===== config.mk =====
export PLATFORM = ihp-sg13g2
export DESIGN_NAME = fetch_buf
export DESIGN_NICKNAME = d
export VERILOG_FILES = /design/src/rtl/fetch_buf.sv
export SDC_FILE = /design/constraint.sdc
export NUM_CORES = 1
export LEC_CHECK = 0
export CAP_MARGIN = 10
export CORE_MARGIN = 24
export CORE_UTILIZATION = 45
export CTS_BUF_LIST = sg13g2_buf_8 sg13g2_buf_16
export DETAILED_ROUTE_END_ITERATION = 8
export DONT_BUFFER_PORTS = 1
export PLACE_DENSITY = 0.66
export REMOVE_ABC_BUFFERS = 1
export SLEW_MARGIN = 40
export SYNTH_ARGS = -nofsm -noshare
export SYNTH_HDL_FRONTEND = slang
export SYNTH_SLANG_ARGS = --single-unit

===== constraint.sdc =====
create_clock -name clk -period 1.4 [get_ports clk]
set_input_delay 0.14 -clock clk [delete_from_list [all_inputs] [get_ports clk]]
set_output_delay 0.14 -clock clk [all_outputs]
set_load 0.01 [all_outputs]

===== src/rtl/fetch_buf.sv =====
// Fetch buffer: small circular FIFO of {pc, inst} pairs between instruction
// memory and the realigner, with flush (redirect) and downstream stall.
module fetch_buf #(
   parameter int          DEPTH    = 4,
   parameter logic [31:0] NOP_INST = 32'h0000_0013
) (
   input  logic                       clk,
   input  logic                       reset,
   input  logic                       imem_valid_i,
   input  logic [31:0]                imem_pc_i,
   input  logic [31:0]                imem_inst_i,
   output logic                       imem_ready_o,
   input  logic                       flush_i,
   input  logic                       stall_i,
   output logic                       valid_o,
   output logic [31:0]                pc_o,
   output logic [31:0]                inst_o,
   output logic [$clog2(DEPTH):0]     count_o
);

   localparam int AW = $clog2(DEPTH);
   localparam int CW = AW + 1;
   localparam logic [CW-1:0] FULL_CNT = CW'(DEPTH);
   localparam logic [CW-1:0] ZERO_CNT = CW'(0);
   localparam logic [CW-1:0] ONE_CNT  = CW'(1);
   localparam logic [AW-1:0] ONE_PTR  = AW'(1);

   logic [31:0]   mem_pc_r   [DEPTH];
   logic [31:0]   mem_inst_r [DEPTH];
   logic [AW-1:0] wptr_r;
   logic [AW-1:0] rptr_r;
   logic [CW-1:0] count_r;
   logic [31:0]   last_pc_r;
   logic          push_s;
   logic          pop_s;

   // Ready and valid depend only on the registered occupancy.
   assign imem_ready_o = (count_r != FULL_CNT);
   assign valid_o      = (count_r != ZERO_CNT);
   assign count_o      = count_r;
   assign push_s       = imem_valid_i && imem_ready_o && !flush_i;
   assign pop_s        = valid_o && !stall_i && !flush_i;

   // Head presentation; an empty buffer shows a NOP at the last consumed PC.
   always_comb begin
      pc_o   = last_pc_r;
      inst_o = NOP_INST;
      if (valid_o) begin
         pc_o   = mem_pc_r[rptr_r];
         inst_o = mem_inst_r[rptr_r];
      end else begin
         pc_o   = last_pc_r;
         inst_o = NOP_INST;
      end
   end

   // Storage array write; contents are left as-is on reset.
   always_ff @(posedge clk) begin
      if (push_s) begin
         mem_pc_r[wptr_r]   <= imem_pc_i;
         mem_inst_r[wptr_r] <= imem_inst_i;
      end
   end

   // Pointers, occupancy and last-popped PC; reset beats flush beats push/pop.
   always_ff @(posedge clk) begin
      if (reset) begin
         wptr_r    <= '0;
         rptr_r    <= '0;
         count_r   <= '0;
         last_pc_r <= 32'h0000_0000;
      end else if (flush_i) begin
         rptr_r    <= wptr_r;
         count_r   <= '0;
      end else begin
         if (push_s) begin
            wptr_r <= wptr_r + ONE_PTR;
         end
         if (pop_s) begin
            rptr_r    <= rptr_r + ONE_PTR;
            last_pc_r <= mem_pc_r[rptr_r];
         end
         case ({push_s, pop_s})
            2'b10:   count_r <= count_r + ONE_CNT;
            2'b01:   count_r <= count_r - ONE_CNT;
            default: count_r <= count_r;
         endcase
      end
   end

endmodule


==> results of run 1 <==
==> worst paths after layout <==
check,start,endpoint,depth (start not counted)
setup / recovery,flop,pc_o[3],4
hold / removal,stall_i,count_o[2],4
setup reg to reg,count_o[0],mem_inst_r[1][12],6
hold reg to reg,mem_inst_r[0][0],mem_inst_r[0][0],1
==> cells in the mapped netlist <==
cell      count
a21o_1        2
a21oi_1       6
a21oi_2       1
a22oi_1      32
and2_1       30
buf_1        10
buf_2        18
buf_4        16
buf_8        18
dfrbpq_1    297
inv_1        37
inv_4         1
mux2_1      288
mux4_1       64
nand2_1       3
nand2b_1      5
nand3_1       4
nand3b_1      1
nand4_1       1
nor2_1        3
nor2b_1       2
nor2b_2       1
nor3_1        3
nor3_2        3
o21ai_1       7
or2_1         6
or3_1         1
tiehi         1
xnor2_1       3
==> worst reg2reg max path, stage by stage (launching register included) <==
cell and delay [ns]:
dfrbpq_2 0.20, nand2b_1 0.14, o21ai_1 0.25, nor2b_2 0.13
buf_8 0.12, buf_2 0.15, mux2_1 0.16
==> metal layers <==
metal   wire length [um]  track usage (%)
Metal5                 0                0
Metal4               270           0.0480
Metal3             19300             11.8
Metal2             22200             16.1
==> state kept, by name, summed over array words and instances (netlist names), named ones only <==
signal,flops
mem_inst_r,128
rptr_r,2
wptr_r,2
count_o,3
last_pc_r,32
mem_pc_r,128
==> through the flow <==
step                      hold slack, ns  TNS (ns)  setup slack, ns
after detailed placement           0.200   -0.0407         -0.00989
final                             0.0630         0           0.0980
after CTS                         0.0282         0          0.00325
after floorplan                    0.193   -519.93            -2.25
after global routing              0.0299    -0.777          -0.0404
after global placement             0.199         0           0.0178
==> layout make-up <==
cell class	instances	area (um^2)	share of cell area, %
tie cells	297	2160	7.06
inverters	38	212	0.695
flip-flops and latches	297	14600	47.7
multi-input cells	466	8850	29.0
clock inverters	1	5.44	0.0178
repair buffers	189	2700	8.83
clock buffers	50	2070	6.78
==> layout by cell type, fill, tap and decap left out, drive strengths merged <==
cell	count
dfrbpq	297
inv	39
tiehi	297
a21oi	7
mux2	288
nand2	3
a22oi	32
mux4	64
dlygate4sd3	68
buf	171
nand3	4
nand4	1
or3	1
a21o	2
nand3b	1
nor2b	3
or2	6
nor3	6
o21ai	7
xnor2	3
and2	30
nor2	3
nand2b	5
==> cells by family (layout without fill, tap and decap cells) <==
family / Yosys count / in the layout
muxes: 352 / 352
other: 1 / 297
xor gates and xnor gates: 3 / 3
AOI/OAI and AO/OA: 48 / 48
and+or+nand+nor: 63 / 63
buffers and inverters: 100 / 278
DFF: 297 / 297
==> timing repair <==
action	in CTS	in global routing
hold buffers	68	0
setup buffers	6	4
endpoints found under the setup margin	87	123
hold endpoints to repair	264	0
cloned	0	0
pin swaps	1	2
gates resized for setup	20	50
==> report_power, final <==
group	switching, W	internal, W
Sequential	0.000512	0.0135
Combinational	0.000730	0.00144
Clock	0.00245	0.00471
==> metrics, run 1 <==
RSZ-0062 raised after global routing=yes; initial antenna violation count=0; Power Total=0.0234 W; area growth from synthesis to layout=24.8%; ANT nets after route=0; largest family of logic cells by synthesized area=multiplexers; placed cells=1209; CP cell instances=buf_8 > buf_4 > mux4_1 > mux2_1; deepest clock path buffer count=3; critical path arrival=1.16 ns; Final Instance Area=30500 um^2; Simple-Gate Fraction of Synth Area=2.43%; fraction of layout cells with a size suffix above 1=11.4%; required time worst endpoint=1.26 ns; Rows=61; n_taps=0; largest area contributor in the netlist=dfrbpq_1; DRT Pass-1 Iters=4; area fraction of the dominant cell type after synthesis=59.5%; CP Buf/Inv Count=2; vias in the first global route=8630; fin cells=1338; critical path class=flop to output port; Clock Skews=0.0212 ns; TritonCTS Buffers=47; Placed Instance Area=26900 um^2; largest net degree at the start of global routing=13; Startpoint Class=flop; post-route core utilization=56.9%; synthesized area per cell=28.3 um^2; max-cap violation count=0; Seq/Total Area, Yosys=59.5%; Chip Width=281 um; Ys Warns=1; Worst-Margin Slew=0.253 ns; post-synthesis compound-gate area fraction=2.06%; cell family with the largest share of critical-path delay=multiplexers; leakage power=1690 nW; io pins=138; Port Buffers=0; max-fanout violation count=0; Vias/cell=5.68; mux cell area share after synthesis=31.3%; Post-Syn Area=24500 um^2; first-pass GRT wire length=63.8 mm; Placer Congestion=0.504; Yosys reg bits=297; clock transition at the registers of the reported paths=0.03 ns; slowest stage delay, CP=0.26 ns; fin. max-slew vios=0; final WL=41.8 mm; slowest CP cell=mux4_1; fin crit share=93.0%; XOR/XNOR Fraction of Synth Area=0.178%; clock tree sinks=297; n_diodes=0; peak supply drop=0.0133 V; CP Capture Type=output port; Worst Path Max Fanout=6; H-tree levels=3; Initial Util=45.6%; via count=7602; Residual DRC=0; Hold Crit Class=primary input to flop; status=complete, no violations; Worst-Skew Late Latency=0.31 ns; unique cell type count in the Yosys netlist=29; GRT Util Overall=6.88%; PwrDens=764 nW/um^2; final setup vio count=0; HPWL after DPL=31.7 mm; Std-Cell Core Area=53700 um^2; top area cells in the synthesized netlist=dfrbpq_1, mux2_1, mux4_1; Max-Slew Margin vs Limit=89.9%; Final nets=1405; Layout fillers=2598; Peak Freq=768 MHz; CTS root buf=buf_8; CTS tree=done; initial DRC count=240; DIE AREA=79100 um^2; Cells after Synth=864; min cycle time layout=1.30 ns; grt ovf=0; Die Span Y=281 um; R2R setup slack=0.11 ns; DR WL/cell=31.2 um; Hold Vio Cnt, Final=0
(Power assumes the default switching activity.)
==> run 2: changes to the inputs <==
--- a/config.mk
+++ b/config.mk
@@ -12,7 +12,7 @@
 export DETAILED_ROUTE_END_ITERATION = 8
 export DONT_BUFFER_PORTS = 1
 export PLACE_DENSITY = 0.66
-export REMOVE_ABC_BUFFERS = 1
+export SKIP_CTS_REPAIR_TIMING = 1
 export SLEW_MARGIN = 40
 export SYNTH_ARGS = -nofsm -noshare
 export SYNTH_HDL_FRONTEND = slang
==> constraint.sdc (replaced) <==
create_clock -name clk -period 1.5 [get_ports clk]
set_input_delay 0.15 -clock clk [delete_from_list [all_inputs] [get_ports clk]]
set_output_delay 0.15 -clock clk [all_outputs]
set_load 0.01 [all_outputs]
==> metrics, run 2 (synthesis results as in run 1) <==
status=complete, no violations; fin cells=1320 (-1.3%); Port Buffers=0 (unchanged); min cycle time layout=1.41 ns; Die Span Y=281 um (unchanged); Initial Util=45.6% (unchanged); Clock Skews=0.0108 ns (-0.0105 ns); Worst-Margin Slew=0.223 ns (-0.0299 ns); clock tree sinks=297 (unchanged); Max-Slew Margin vs Limit=91.1% (+1.2 points); deepest clock path buffer count=3 (unchanged); leakage power=1710 nW (+1.0%); initial antenna violation count=0 (unchanged); fin. max-slew vios=0 (unchanged); Worst Path Max Fanout=8 (+2); Placer Congestion=0.486 (-3.6%); Peak Freq=709 MHz; initial DRC count=251 (+4.6%); Rows=61 (unchanged); n_diodes=0 (unchanged); grt ovf=0 (unchanged); placed cells=1201 (-0.66%); TritonCTS Buffers=47 (unchanged); Std-Cell Core Area=53700 um^2 (unchanged); DR WL/cell=31.9 um (+2.2%); Layout fillers=2639 (+1.6%); Residual DRC=0 (unchanged); hold_ws=0.0301 ns (-0.0328 ns); fin crit share=94.1%; r2r startpoint=count_o[0]; FF+latch area=14500 um^2 (about the same); area growth from synthesis to layout=22.6%; DIE AREA=79100 um^2 (unchanged); largest net degree at the start of global routing=14 (+1); CP Capture Type=output port; Worst Hold Depth=2 (-2); H-tree levels=3 (unchanged); DRT Pass-1 Iters=4 (unchanged); PwrDens=726 nW/um^2 (-5.1%); reg2reg end=mem_pc_r[1][10]; commonest cells after routing, fill and taps aside=dfrbpq_1, tiehi, mux2_1; GRT Util Overall=6.77% (-0.11 points); via count=7548 (-0.71%); clock transition at the registers of the reported paths=0.02 ns (about the same); Chip Width=281 um (unchanged); critical path class=flop to output port; peak supply drop=0.0184 V (+38%); vias in the first global route=8228 (-4.7%); io pins=138 (unchanged); final WL=42.1 mm (+0.85%); multi-input logic area=8820 um^2 (-0.29%); Startpoint Class=flop; RSZ-0062 raised after global routing=yes; hold endpoint=rptr_r[0]; post-route core utilization=55.9% (-1.0 points); final setup vio count=0 (unchanged); ANT nets after route=0 (unchanged); fraction of layout cells with a size suffix above 1=9.17% (-2.3 points); Largest regs=mem_inst_r (128), mem_pc_r (128), last_pc_r (32); Hold Startpoint=flush_i; Worst-Skew Late Latency=0.31 ns (about the same); Hold Crit Class=primary input to flop; CTS tree=done; Hold Vio Cnt, Final=0 (unchanged); R2R setup slack=0.14 ns (+0.03 ns); Vias/cell=5.72 (+0.64%); max-cap violation count=0 (unchanged); HPWL after DPL=31.7 mm (-0.14%); first-pass GRT wire length=62.1 mm (-2.6%); Final nets=1387 (-1.3%); critical path arrival=1.26 ns (+0.10 ns); CTS root buf=buf_8; required time worst endpoint=1.35 ns (+0.09 ns); cell count of the worst reg-to-reg path=6 (unchanged); n_taps=0 (unchanged); max-fanout violation count=0 (unchanged)
-- run 2: report_power, final --
part | total, W | internal (W) | switching (W)
Combinational | 0.00198 | 0.00130 | 0.000681
Clock | 0.00672 | 0.00440 | 0.00232
Sequential | 0.0131 | 0.0126 | 0.000470
-- run 2: layer usage --
layer | wire [um] | track usage [%]
Metal5 | 0 | 0
Metal2 | 22800 | 16.0
Metal4 | 88 | 0
Metal3 | 19200 | 11.5
-- run 2: layout make-up --
class | count | share of cell area [%]
Clock inverter | 1 | 0.0181
Inverter | 38 | 0.707
Timing Repair Buffer | 171 | 7.30
Tie cell | 297 | 7.18
Multi-Input combinational cell | 466 | 29.4
Clock buffer | 50 | 6.90
Sequential cell | 297 | 48.5
-- run 2: how the worst max path moves through the flow --
| stage | from | end | slack, ns | depth (start not counted) |
|---|---|---|---|---|
| finish | flop | pc_o[23] | 0.09 | 4 |
| global placement | count_o[0] | mem_inst_r[0][20] | 0.12 | 6 |
| floorplan | count_o[0] | mem_inst_r[0][0] | 0.36 | 7 |
| global route | flop | pc_o[31] | -0.006 | 4 |
| CTS | count_o[2] | pc_o[14] | -0.13 | 6 |
| detailed placement | count_o[0] | mem_inst_r[3][26] | 0.11 | 6 |
-- run 2: metrics by stage --
step	setup TNS, ns	power, W	setup slack [ns]	cell area [um^2]
global route	-0.0126	0.0224	-0.00606	30000
floorplan	0	0.0145	0.358	26600
finish	0	0.0218	0.0889	30000
global placement	0	0.0149	0.124	26700
detailed placement	0	0.0150	0.111	26700
CTS	-1.84	0.0217	-0.131	28800
-- run 2: critical path, cell delays in order, from the launching register on --
cell      delay (ns)
dfrbpq_1        0.21
buf_8           0.12
buf_2           0.15
mux4_1          0.27
mux2_1          0.21
==> run 3: changes to the inputs <==
--- a/config.mk
+++ b/config.mk
@@ -7,11 +7,11 @@
 export LEC_CHECK = 0
 export CAP_MARGIN = 10
 export CORE_MARGIN = 24
-export CORE_UTILIZATION = 45
+export CORE_UTILIZATION = 62
 export CTS_BUF_LIST = sg13g2_buf_8 sg13g2_buf_16
 export DETAILED_ROUTE_END_ITERATION = 8
 export DONT_BUFFER_PORTS = 1
-export PLACE_DENSITY = 0.66
+export PLACE_DENSITY = 0.86
 export SKIP_CTS_REPAIR_TIMING = 1
 export SLEW_MARGIN = 40
 export SYNTH_ARGS = -nofsm -noshare
==> metrics, run 3 (synthesis results as in run 1) <==
via count=7882 (+4.4%); io pins=138 (unchanged); initial DRC count=401 (+60%); fin cells=1330 (+0.76%); post-route core utilization=78.4% (+22 points); Chip Width=247 um (-12%); first-pass GRT wire length=63.6 mm (+2.4%); H-tree levels=3 (unchanged); max-cap violation count=0 (unchanged); CP Capture Type=output port; Sw Pwr=0.00355 W (+2.3%); Clock Skews=0.00641 ns (-0.00435 ns); commonest cells after routing, fill and taps aside=tiehi, dfrbpq_1, mux2_1; Std-Cell Core Area=38200 um^2 (-29%); RSZ-0062 raised after global routing=yes; most common cell after layout, fill and taps aside=tiehi; Clk pwr share=30.6% (-0.3 points); Largest regs=mem_inst_r (128), mem_pc_r (128), last_pc_r (32); initial antenna violation count=0 (unchanged); Initial Util=64.0% (+18 points); Rows=51 (-16%); Die Span Y=247 um (-12%); Worst-Margin Slew=0.270 ns (+0.0471 ns); Peak Freq=664 MHz (-6.3%); Port Buffers=0 (unchanged); leakage power=781 nW (-54%); failing checks=negative setup slack; deepest clock path buffer count=3 (unchanged); status=finished, violations left; HPWL after DPL=32.3 mm (+1.9%); critical path class=flop to output port; grt ovf=0 (unchanged); max-fanout violation count=0 (unchanged); Hold Vio Cnt, Final=0 (unchanged); Residual DRC=0 (unchanged); Combinational Power Share=9.3% (+0.2 points); TritonCTS Buffers=47 (unchanged); GRT Util Overall=9.04% (+2.3 points); min cycle time layout=1.51 ns (+0.0954 ns); ANT nets after route=0 (unchanged); Max-Slew Margin vs Limit=89.2% (-1.9 points); fin. max-slew vios=0 (unchanged); PwrDens=729 nW/um^2 (+0.50%); CTS tree=done; PnR worst setup slack=-0.00643 ns (-0.0954 ns); Final Instance Area=30000 um^2 (-0.16%); clock transition at the registers of the reported paths=0.03 ns (about the same); vias in the first global route=8272 (+0.53%); Startpoint Class=flop; peak supply drop=0.0151 V (-18%); part of the power in registers=60.1% (about the same); placed cells=1211 (+0.83%); n_taps=0 (unchanged); Worst Path Max Fanout=7 (-1); P_int=0.0183 W (about the same); Hold Crit Class=primary input to flop; Vias/cell=5.93 (+3.6%); n_diodes=0 (unchanged); Place WS=0.127 ns (+0.0161 ns); area growth from synthesis to layout=22.4%; DIE AREA=60800 um^2 (-23%); Worst-Skew Late Latency=0.30 ns (about the same); DR WL/cell=33.6 um (+5.4%); CTS root buf=buf_8; final setup vio count=1 (+1); required time worst endpoint=1.35 ns (about the same); Placed Instance Area=26700 um^2 (+0.17%); hold_ws=0.00859 ns (-0.0215 ns); Placer Congestion=0.515 (+5.9%); clock tree sinks=297 (unchanged); Net Sw Frac=16.3% (+0.31 points); largest net degree at the start of global routing=14 (unchanged); DRT Pass-1 Iters=4 (unchanged); fraction of layout cells with a size suffix above 1=7.97% (-1.2 points); Final nets=1397 (+0.72%); fin crit share=100% (+6.4 points); final WL=44.7 mm (+6.2%); critical path arrival=1.36 ns (+0.10 ns)
[run 3: final timing paths]
check,from,endpoint,slack (ns),depth (start not counted)
worst max-delay path,flop,pc_o[12],-0.006,4
worst min-delay path,flush_i,rptr_r[0],0.009,2
worst max register to register,count_o[0],mem_inst_r[1][22],0.12,6
worst min register to register,mem_pc_r[2][21],mem_pc_r[2][21],0.31,1
[run 3: power by group through the flow]
stage / sequential (W) / clock (W) / combinational, W
after floorplan: 0.0130 / 0 / 0.00156
final: 0.0131 / 0.00668 / 0.00203
after detailed placement: 0.0132 / 0 / 0.00180
after global routing: 0.0132 / 0.00702 / 0.00219
after CTS: 0.0131 / 0.00671 / 0.00182
after global placement: 0.0131 / 0 / 0.00173
[run 3: cell type report]
cell class / instances / area [um^2]
sequential: 297 / 14600
timing repair buffer: 181 / 2160
multi-input combinational: 466 / 8810
fill: 1252 / 8260
clock inverter: 1 / 5.44
tie: 297 / 2160
clock buffer: 50 / 2070
inverter: 38 / 212
[run 3: worst max-delay path, stage by stage, from the launching register on]
cell and delay, ns:
dfrbpq_1 0.20, buf_2 0.12, buf_2 0.21, mux4_1 0.33
mux2_1 0.18
[run 3: per-stage QoR]
stage | power (W) | TNS (ns)
6_report | 0.0219 | -0.00643
5_1_grt | 0.0225 | -0.540
4_1_cts | 0.0217 | -0.913
3_5_place_dp | 0.0150 | 0
3_3_place_gp | 0.0149 | 0
2_1_floorplan | 0.0145 | 0
[run 3: routing by layer]
layer	global-route usage [%]	vias up	wire length [um]
Metal1	-	4100	-
Metal2	23.4	3656	25900
Metal3	13.8	124	18100
Metal4	0	2	756
Metal5	0	-	7
